File: src/rtl/keccak_pkg.sv
// Shared types and constants for the Keccak streaming padder.
// Holds the padder FSM state encoding and the standard domain-separation suffix bytes.
package keccak_pkg;

    typedef enum logic [1:0] {
        StFill,
        StPad,
        StHold
    } state_e;

    localparam logic [7:0] SUFFIX_KECCAK = 8'h01;
    localparam logic [7:0] SUFFIX_SHA3   = 8'h06;
    localparam logic [7:0] SUFFIX_SHAKE  = 8'h1F;

endpackage

File: src/rtl/keccak_word_pad.sv
// Combinational per-word padder: trims a final word to its valid bytes and inserts the suffix.
// A pending suffix (deferred from a full final word) yields a suffix-only word.
module keccak_word_pad #(
    parameter int unsigned WORD_W = 64,
    parameter int unsigned BN_W   = $clog2(WORD_W / 8 + 1)
) (
    input  logic [WORD_W-1:0] i_word,
    input  logic [BN_W-1:0]   i_byte_num,
    input  logic              i_last,
    input  logic              i_pending,
    input  logic [7:0]        i_suffix,
    output logic [WORD_W-1:0] o_word,
    output logic              o_defer
);

    localparam int unsigned WB = WORD_W / 8;

    always_comb begin
        o_word  = i_word;
        // A full final word leaves no room for the suffix; it moves to the next slot.
        o_defer = !i_pending && i_last && (int'(i_byte_num) >= int'(WB));
        if (i_pending) begin
            o_word = {i_suffix, {(WORD_W - 8){1'b0}}};
        end else if (i_last) begin
            for (int b = 0; b < int'(WB); b++) begin
                if (b >= int'(i_byte_num)) begin
                    o_word[WORD_W-1-8*b -: 8] = (b == int'(i_byte_num)) ? i_suffix : 8'h00;
                end
            end
        end
    end

endmodule

File: src/rtl/keccak_padder_stream.sv
// Streaming Keccak padder: packs MSB-first message words into rate-sized blocks and applies
// suffix/0x80 multi-rate padding, emitting each block over a valid/ready handshake.
module keccak_padder_stream
    import keccak_pkg::*;
#(
    parameter int unsigned WORD_W    = 64,
    parameter int unsigned RATE_BITS = 1088,
    parameter logic [7:0]  SUFFIX    = SUFFIX_SHA3,
    localparam int unsigned WB       = WORD_W / 8,
    localparam int unsigned BN_W     = $clog2(WB + 1)
) (
    input  logic                 clk,
    input  logic                 rst_n,
    input  logic [WORD_W-1:0]    in_data,
    input  logic [BN_W-1:0]      in_byte_num,
    input  logic                 in_last,
    input  logic                 in_valid,
    output logic                 in_ready,
    output logic [RATE_BITS-1:0] out_block,
    output logic                 out_valid,
    input  logic                 out_ready,
    output logic                 out_last
);

    localparam int unsigned WORDS = RATE_BITS / WORD_W;
    localparam int unsigned CNT_W = (WORDS > 1) ? $clog2(WORDS) : 1;
    localparam logic [CNT_W-1:0] LAST_SLOT = CNT_W'(WORDS - 1);

    state_e               r_state, w_state_d;
    logic [CNT_W-1:0]     r_word_cnt, w_word_cnt_d;
    logic                 r_pending, w_pending_d;
    logic                 r_out_last, w_out_last_d;
    logic                 r_active;
    logic [RATE_BITS-1:0] r_block, w_block_d;

    logic              w_fill, w_accept, w_last_slot, w_write, w_ends, w_defer;
    logic [WORD_W-1:0] w_pad_in, w_padded, w_slot;

    assign w_fill      = (r_state == StFill);
    assign in_ready    = w_fill && r_active;
    assign w_accept    = in_valid && in_ready;
    assign w_last_slot = (r_word_cnt == LAST_SLOT);
    assign w_pad_in    = w_fill ? in_data : '0;

    assign out_block = r_block;
    assign out_valid = (r_state == StHold);
    assign out_last  = r_out_last;

    keccak_word_pad #(
        .WORD_W (WORD_W),
        .BN_W   (BN_W)
    ) u_word_pad (
        .i_word     (w_pad_in),
        .i_byte_num (in_byte_num),
        .i_last     (w_fill && in_last),
        .i_pending  (!w_fill && r_pending),
        .i_suffix   (SUFFIX),
        .o_word     (w_padded),
        .o_defer    (w_defer)
    );

    always_comb begin
        w_state_d    = r_state;
        w_word_cnt_d = r_word_cnt;
        w_pending_d  = r_pending;
        w_out_last_d = r_out_last;
        w_block_d    = r_block;
        w_write      = 1'b0;
        w_ends       = 1'b0;

        unique case (r_state)
            StFill: begin
                if (w_accept) begin
                    w_write = 1'b1;
                    if (in_last) begin
                        if (w_defer) begin
                            w_pending_d = 1'b1;
                        end else begin
                            w_ends = 1'b1;
                        end
                    end
                    if (w_last_slot) begin
                        w_state_d    = StHold;
                        w_out_last_d = w_ends;
                    end else begin
                        w_word_cnt_d = r_word_cnt + 1'b1;
                        if (in_last) begin
                            w_state_d = StPad;
                        end
                    end
                end
            end
            StPad: begin
                w_write     = 1'b1;
                w_ends      = 1'b1;
                w_pending_d = 1'b0;
                if (w_last_slot) begin
                    w_state_d    = StHold;
                    w_out_last_d = 1'b1;
                end else begin
                    w_word_cnt_d = r_word_cnt + 1'b1;
                end
            end
            StHold: begin
                if (out_ready) begin
                    w_word_cnt_d = '0;
                    w_block_d    = '0;
                    w_out_last_d = 1'b0;
                    // A deferred suffix still owes the message a padding-only block.
                    w_state_d    = (!r_out_last && r_pending) ? StPad : StFill;
                    if (r_out_last) begin
                        w_pending_d = 1'b0;
                    end
                end
            end
            default: w_state_d = StFill;
        endcase

        w_slot = w_padded;
        if (w_ends && w_last_slot) begin
            w_slot[7:0] = w_slot[7:0] | 8'h80;
        end
        if (w_write) begin
            w_block_d[RATE_BITS-1-int'(r_word_cnt)*WORD_W -: WORD_W] = w_slot;
        end
    end

    always_ff @(posedge clk or negedge rst_n) begin
        if (!rst_n) begin
            r_state    <= StFill;
            r_word_cnt <= '0;
            r_pending  <= 1'b0;
            r_out_last <= 1'b0;
            r_block    <= '0;
            r_active   <= 1'b0;
        end else begin
            r_state    <= w_state_d;
            r_word_cnt <= w_word_cnt_d;
            r_pending  <= w_pending_d;
            r_out_last <= w_out_last_d;
            r_block    <= w_block_d;
            r_active   <= 1'b1;
        end
    end

endmodule
File: config.mk
export PLATFORM = ihp-sg13g2
export DESIGN_NAME = keccak_padder_stream
export DESIGN_NICKNAME = d
export VERILOG_FILES = /design/src/rtl/keccak_pkg.sv /design/src/rtl/keccak_word_pad.sv /design/src/rtl/keccak_padder_stream.sv
export SDC_FILE = /design/constraint.sdc
export NUM_CORES = 2
export LEC_CHECK = 0
export ABC_CLOCK_PERIOD_IN_PS = 1800
export BUFFER_PORTS_ARGS = -buffer_cell sg13g2_buf_2
export CAP_MARGIN = 40
export CORE_MARGIN = 22
export CORE_UTILIZATION = 35
export CTS_CLUSTER_DIAMETER = 120
export DETAILED_ROUTE_END_ITERATION = 12
export MAX_ROUTING_LAYER = Metal4
export PLACE_DENSITY = 0.65
export REMOVE_ABC_BUFFERS = 1
export SYNTH_ARGS = -nofsm -noshare
export SYNTH_HDL_FRONTEND = slang
export SYNTH_SLANG_ARGS = --single-unit
export TNS_END_PERCENT = 10
File: constraint.sdc
create_clock -name clk -period 1.8 [get_ports clk]
set_input_delay 0 -clock clk [delete_from_list [all_inputs] [get_ports clk]]
set_output_delay 0 -clock clk [all_outputs]
set_load 0.005 [all_outputs]
## After elaboration in Yosys (flattened, before gate mapping)

Cells that the tools add are included.

- $add $sub $neg: 3
- Magnitude comparators: 9
- Multiplexer cells: 52
- Equal/unequal tests: 18
- Reduce and logical (&&, ||, !) cells: 18
- Shift operators: 2

Operators by type and width:

| operator | count |
|---|---|
| $mux W1088 | 3 |
| $shift A64 B34 Y1151 const A | 1 |
| $shiftx A64 B34 Y1151 | 1 |
| $bwmux W1088 | 1 |
| $mux W64 | 3 |
| $mux W8 | 9 |
| $neg A32 Y34 | 1 |
| $mux W3 | 8 |
| $eq A4 B4 Y1 const A | 4 |
| $ge A3 B4 Y1 const A | 4 |
| $mux W5 | 3 |
| $pmux W5 S3 | 1 |
| $mux W1 | 14 |
| $sub A11 B11 Y12 const A | 1 |
| $mux W2 | 5 |
| $ne A2 B1 Y1 const B | 5 |
| $eq A3 B4 Y1 const A | 2 |
| $ge A1 B4 Y1 const A | 2 |
| $ge A2 B4 Y1 const A | 2 |
| $logic_and A1 B1 Y1 | 8 |
| $pmux W1 S3 | 2 |
| $pmux W2 S3 | 1 |
| $reduce_and A6 Y1 | 1 |
| $add A5 B1 Y5 const B | 1 |
| other kinds (15) | 19 |

- Input port bits: 73
- Flip-flop bits (word level): 1,098
- Output and inout port bits: 1,091
- Logic and storage cells: 108

## Logic depth before layout (Yosys ltp)

- Word-level depth: 15
- Mapped depth: 11
- Mapped depth without buffers: 6

## By module

Synthesis repeated with hierarchy kept, for this count alone.

- Cells, all modules: 4,874
- Area total of the unflattened synthesis: 91,881.1 um^2

By module, submodules not included:

| module | sequential area each (um^2) | cells each | area an instance (um^2) | instances |
|---|---|---|---|---|
| keccak_padder_stream | 53,789.7 | 4,699 | 90,113.9 | 1 |
| keccak_word_pad | 0.0 | 175 | 1,767.2 | 1 |

## Worst setup path before layout

Ideal clock, no wire load.

- Path type: flip-flop to flip-flop
- From: register r_word_cnt[1]
- To: register r_block[1043], in the netlist out_block[1043]
- Data required time: 1.683 ns
- Library setup time: 0.117 ns
- Path buffers: 5
- Stages on the path, launching flop included: 11
- Arrival: 1.238 ns
- Period minus slack after synthesis: 1.355 ns
- Setup slack: 0.445 ns
- Cells stage by stage: dfrbpq_1 > buf_16 > buf_16 > or4_1 > buf_4 > a221oi_1 > buf_8 > nor2b_2 > buf_8 > nand2_1 > nand2_1

- Longest elaborated chain between the ends: 6
- Elaborated cells between the ends (all ways): 9
- Those cells by class: add/sub: 2; eq/ne: 1; shift: 2; mux: 3; reduce/logical: 1

Ends and longest elaborated chain:

| element | RTL line | RTL |
|---|---|---|
| start, declared | keccak_padder_stream.sv:30 | `logic [CNT_W-1:0] r_word_cnt, w_word_cnt_d;` |
| start signal, assigned | keccak_padder_stream.sv:138 | `r_word_cnt <= w_word_cnt_d;` |
| branches (longest 4 deep; another with $neg A32 Y34) | n/a |  |
| $bwmux W1088 (*) | keccak_padder_stream.sv:124 | `w_block_d[RATE_BITS-1-int'(r_word_cnt)*WORD_W -: WORD_W] = w_slot;` |
| $mux W1088 (*) | keccak_padder_stream.sv:123 | `if (w_write) begin` |
| net w_block_d[1043] | keccak_padder_stream.sv:34 | `logic [RATE_BITS-1:0] r_block, w_block_d;` |
| end signal, assigned | keccak_padder_stream.sv:141 | `r_block <= w_block_d;` |
| end, declared | keccak_padder_stream.sv:34 |  |

Mark *: on every way through the listed nets, which the timed path passes.
A chain may end at the register's enable or synchronous reset.

## Worst setup path in the final report

- From: register r_word_cnt[0]
- To: register r_block[957], in the netlist out_block[957]

The elaborated chain is that of the path after synthesis.

==> results.cfg <==
[run_status]
outcome = finished, violations left
violations = max-fanout violations

[final_layout]
stdcell_count = 5951
register_area_sq_um = 53800
area_delta_synth_final_pct = 29.3
fin_area_sq_um = 105000
nNetsFinal = 6000
nFillCells = 13100
drive_gt1_share_pct = 28.0
multi_input_area_sq_um = 21500

[setup_path]
worstSetupStartpointType = flop
crit_type = reg -> reg
required_ns = 2.08
cp_slowest_cell = nand2_1
cp-end-kind = flop
cp_cell_sequence = or4_1, a221oi_1, buf_1, nand2_1, buf_4, o21ai_1
slowest_delay_ns = 0.37
worstPathMaxFanout = 8
cp.arrival_ns = 2.03

[detailed_routing]
metal3_length_microns = 149000
dr_wl_metal4_microns = 8750
first_pass_iters = 5
drtIter0Drc = 2630
drcViolationCount = 0
via_per_inst = 6.68
postRouteAntennaNets = 0
drt-total-wl_microns = 282000
top_layer = Metal4
vias = 39800
wl_per_cell_microns = 47.4
drt-metal2-wl_microns = 124000

[power_and_ir_drop]
pwr-share-clk_pct = 26.1
p_seq_share_pct = 53.4
power_switching_mw = 24.6
p_leak_nw = 8740
power_frac_comb_pct = 20.5
peakVddDrop_mv = 22.4
cell_internal_pwr_mw = 70.3
powerDensity_nw_per_um2 = 907
p_sw_share_pct = 25.9

[synthesis]
synth-main-ff-cell = dfrbpq_1
ys_seq_area_share_pct = 66.5
synth_mux_area_share_pct = 0.0673
yosys.area_share.simple_pct = 13.6
syn_avg_cell_area_sq_um = 19.9
synth_compound_gate_area_share_pct = 12.8
yosys.area_share.xor_xnor_pct = 0
ys_ff_latch = 1098
synth_cell_types = 33
netlist_instances = 4057
syn_area_sq_um = 80900
yosys_warnings = 1
synth_comb_area_leader = simple AND/OR/NAND/NOR gates

[die]
fp.dieW_microns = 525
start_util_pct = 35.1
taps = 0
num_rows = 127
ioPinCount = 1164
core_area_sq_um = 231000
die_area_sq_um = 275000
die_y_microns = 525

[grt]
grt-ovfl-total = 0
grt_pass1_wl_microns = 380000
first_global_vias = 40200
antenna_found_initial = 5
grt_max_degree = 17
grt_usage_pct = 17.4

[sta]
drv_fanout = 1
grt_setup_unrepaired = yes
fin_skew_ns = 0.0117
fin_crit_sh_pct = 97.7
setup_viol = 0
hold_viol = 0
fmax_mhz = 569
worstMarginPinSlew_ns = 0.459
slew_headroom_pct = 81.7
drv_slew = 0
worst_slack_ns = 0.0422
fin_crit_ns = 1.76

[placement]
pre_cts_slack_ns = -0.0721
io_buffers = 1163
gp_congestion = 0.812
detailed_place_hpwl_microns = 229000
dp.cells = 5662
dpl-instance-area_sq_um = 93900

[clock_network]
cts_num_sinks = 1098
clkTransAtPathRegs_ns = 0.03
h-tree-depth = 5
clockRootBuffer = buf_16
clk_latency_ns = 0.42
cts_buffer_depth = 4
numCtsBuffers = 190
cts_tree = done

[run]
cap_violations = 0

[min_path]
holdCritPathClass = in -> reg
==> sequential cells by signal (all words and copies together) (netlist names) <==
register and cells:
out_block 1088, out_last 1, r_active 1, r_pending 1, r_state 2, r_word_cnt 5
==> cell usage after synthesis, types with 2 or more instances <==
master | instances | area (sq um)
nor3_2 | 4 | 65.3
buf_1 | 100 | 726
dfrbpq_1 | 1098 | 53800
a221oi_1 | 2 | 29.0
mux2_1 | 3 | 54.4
a21oi_2 | 2 | 29.0
a21oi_1 | 18 | 163
nand2b_1 | 7 | 63.5
o21ai_1 | 1088 | 9870
and2_1 | 24 | 218
nand4_1 | 7 | 76.2
or3_1 | 2 | 25.4
nor4_2 | 3 | 65.3
a21o_1 | 12 | 152
nand2_1 | 504 | 3660
a22oi_1 | 13 | 141
buf_8 | 20 | 472
nor3_1 | 8 | 72.6
or2_1 | 7 | 63.5
buf_4 | 147 | 2130
nor2_1 | 19 | 138
buf_16 | 3 | 136
nand3_1 | 679 | 6160
buf_2 | 229 | 2080
inv_1 | 24 | 131
or4_1 | 4 | 58.1
nand2_2 | 16 | 174
nor2b_1 | 5 | 45.4
nand3b_1 | 5 | 63.5
==> routing by layer <==
metal / track usage (%) / vias up
Metal5: - / -
Metal2: 26.0 / 20000
Metal3: 24.0 / 1104
Metal1: - / 18600
Metal4: 0.498 / 0
==> layout by cell type (no fill, tap or decap), types with 12 or more instances in the layout <==
cell type / count
buf_16: 209
inv_1: 26
a22oi_1: 13
nand3_1: 679
a21o_1: 12
a21oi_1: 15
nand2_1: 498
dlygate4sd3_1: 66
buf_8: 22
buf_1: 699
nor2_1: 19
dfrbpq_1: 1098
o21ai_1: 1088
nand2_2: 22
buf_2: 1320
buf_4: 68
and2_1: 20
==> path summary, 6_finish.rpt <==
kind | end | from | slack (ns) | cells after the start
worst max-delay path | out_block[957]$_DFF_PN0_ | r_word_cnt[0]$_DFFE_PN0P_ | 0.04 | 6
worst min-delay path | out_block[914]$_DFF_PN0_ | in_data[18] | 0.07 | 4
worst max register to register | out_block[957]$_DFF_PN0_ | r_word_cnt[0]$_DFFE_PN0P_ | 0.04 | 6
worst min register to register | out_block[371]$_DFF_PN0_ | out_block[371]$_DFF_PN0_ | 0.28 | 2
max in group asynchronous | out_block[790]$_DFF_PN0_ | rst_n | 0.89 | 6
min in group asynchronous | out_block[838]$_DFF_PN0_ | rst_n | 0.08 | 2
==> worst max-delay path: cells and delay by family (launching register included) <==
kind | cells | cell delay (ns)
and+or+nand+nor | 2 | 0.63
buffers and inverters | 2 | 0.46
AOI/OAI and AO/OA | 2 | 0.27
DFF | 1 | 0.25
==> per-stage QoR <==
stage          setup TNS [ns]  total power [mW]  util [%]  hold WS (ns)
6_report                    0              94.9      45.3        0.0686
5_1_grt                -0.455              97.6      45.3        0.0550
4_1_cts               -0.0230              94.2      45.3        0.0144
3_5_place_dp            -2.44              69.6      40.7         0.200
3_3_place_gp            -2.14              69.1      40.7         0.194
2_1_floorplan        -7005.88              55.3         -        0.0935
==> cell families after synthesis <==
family / after synthesis
muxes: 3
other: 1
buffers and inverters: 523
AOI/OAI and AO/OA: 1135
DFF: 1098
and+or+nand+nor: 1297
==> power groups by stage <==
| stage | logic (mW) | clock network, mW | registers, mW |
|---|---|---|---|
| floorplan | 6.59 | 0 | 48.7 |
| global placement | 18.6 | 0 | 50.5 |
| detailed placement | 19.1 | 0 | 50.5 |
| CTS | 19.2 | 24.6 | 50.4 |
| global route | 21.0 | 25.5 | 51.1 |
| finish | 19.4 | 24.7 | 50.7 |
==> layout make-up <==
class                      count  area share [%]
tie                            1         0.00694
inverter                      24           0.125
sequential                  1098            51.4
clock buffer                 207            8.98
clock inverter                 4          0.0278
multi-input combinational   2435            20.5
timing repair buffer        2177            18.9
antenna                        5          0.0260
==> timing repair <==
item,CTS,global route
resized for setup,5,18
pin swaps,2,4
hold buffers,66,0
endpoints found under the setup margin,262,198
setup buffers,4,3
hold endpoints to repair,588,0
No activity file was read; power rests on OpenSTA's default activity.
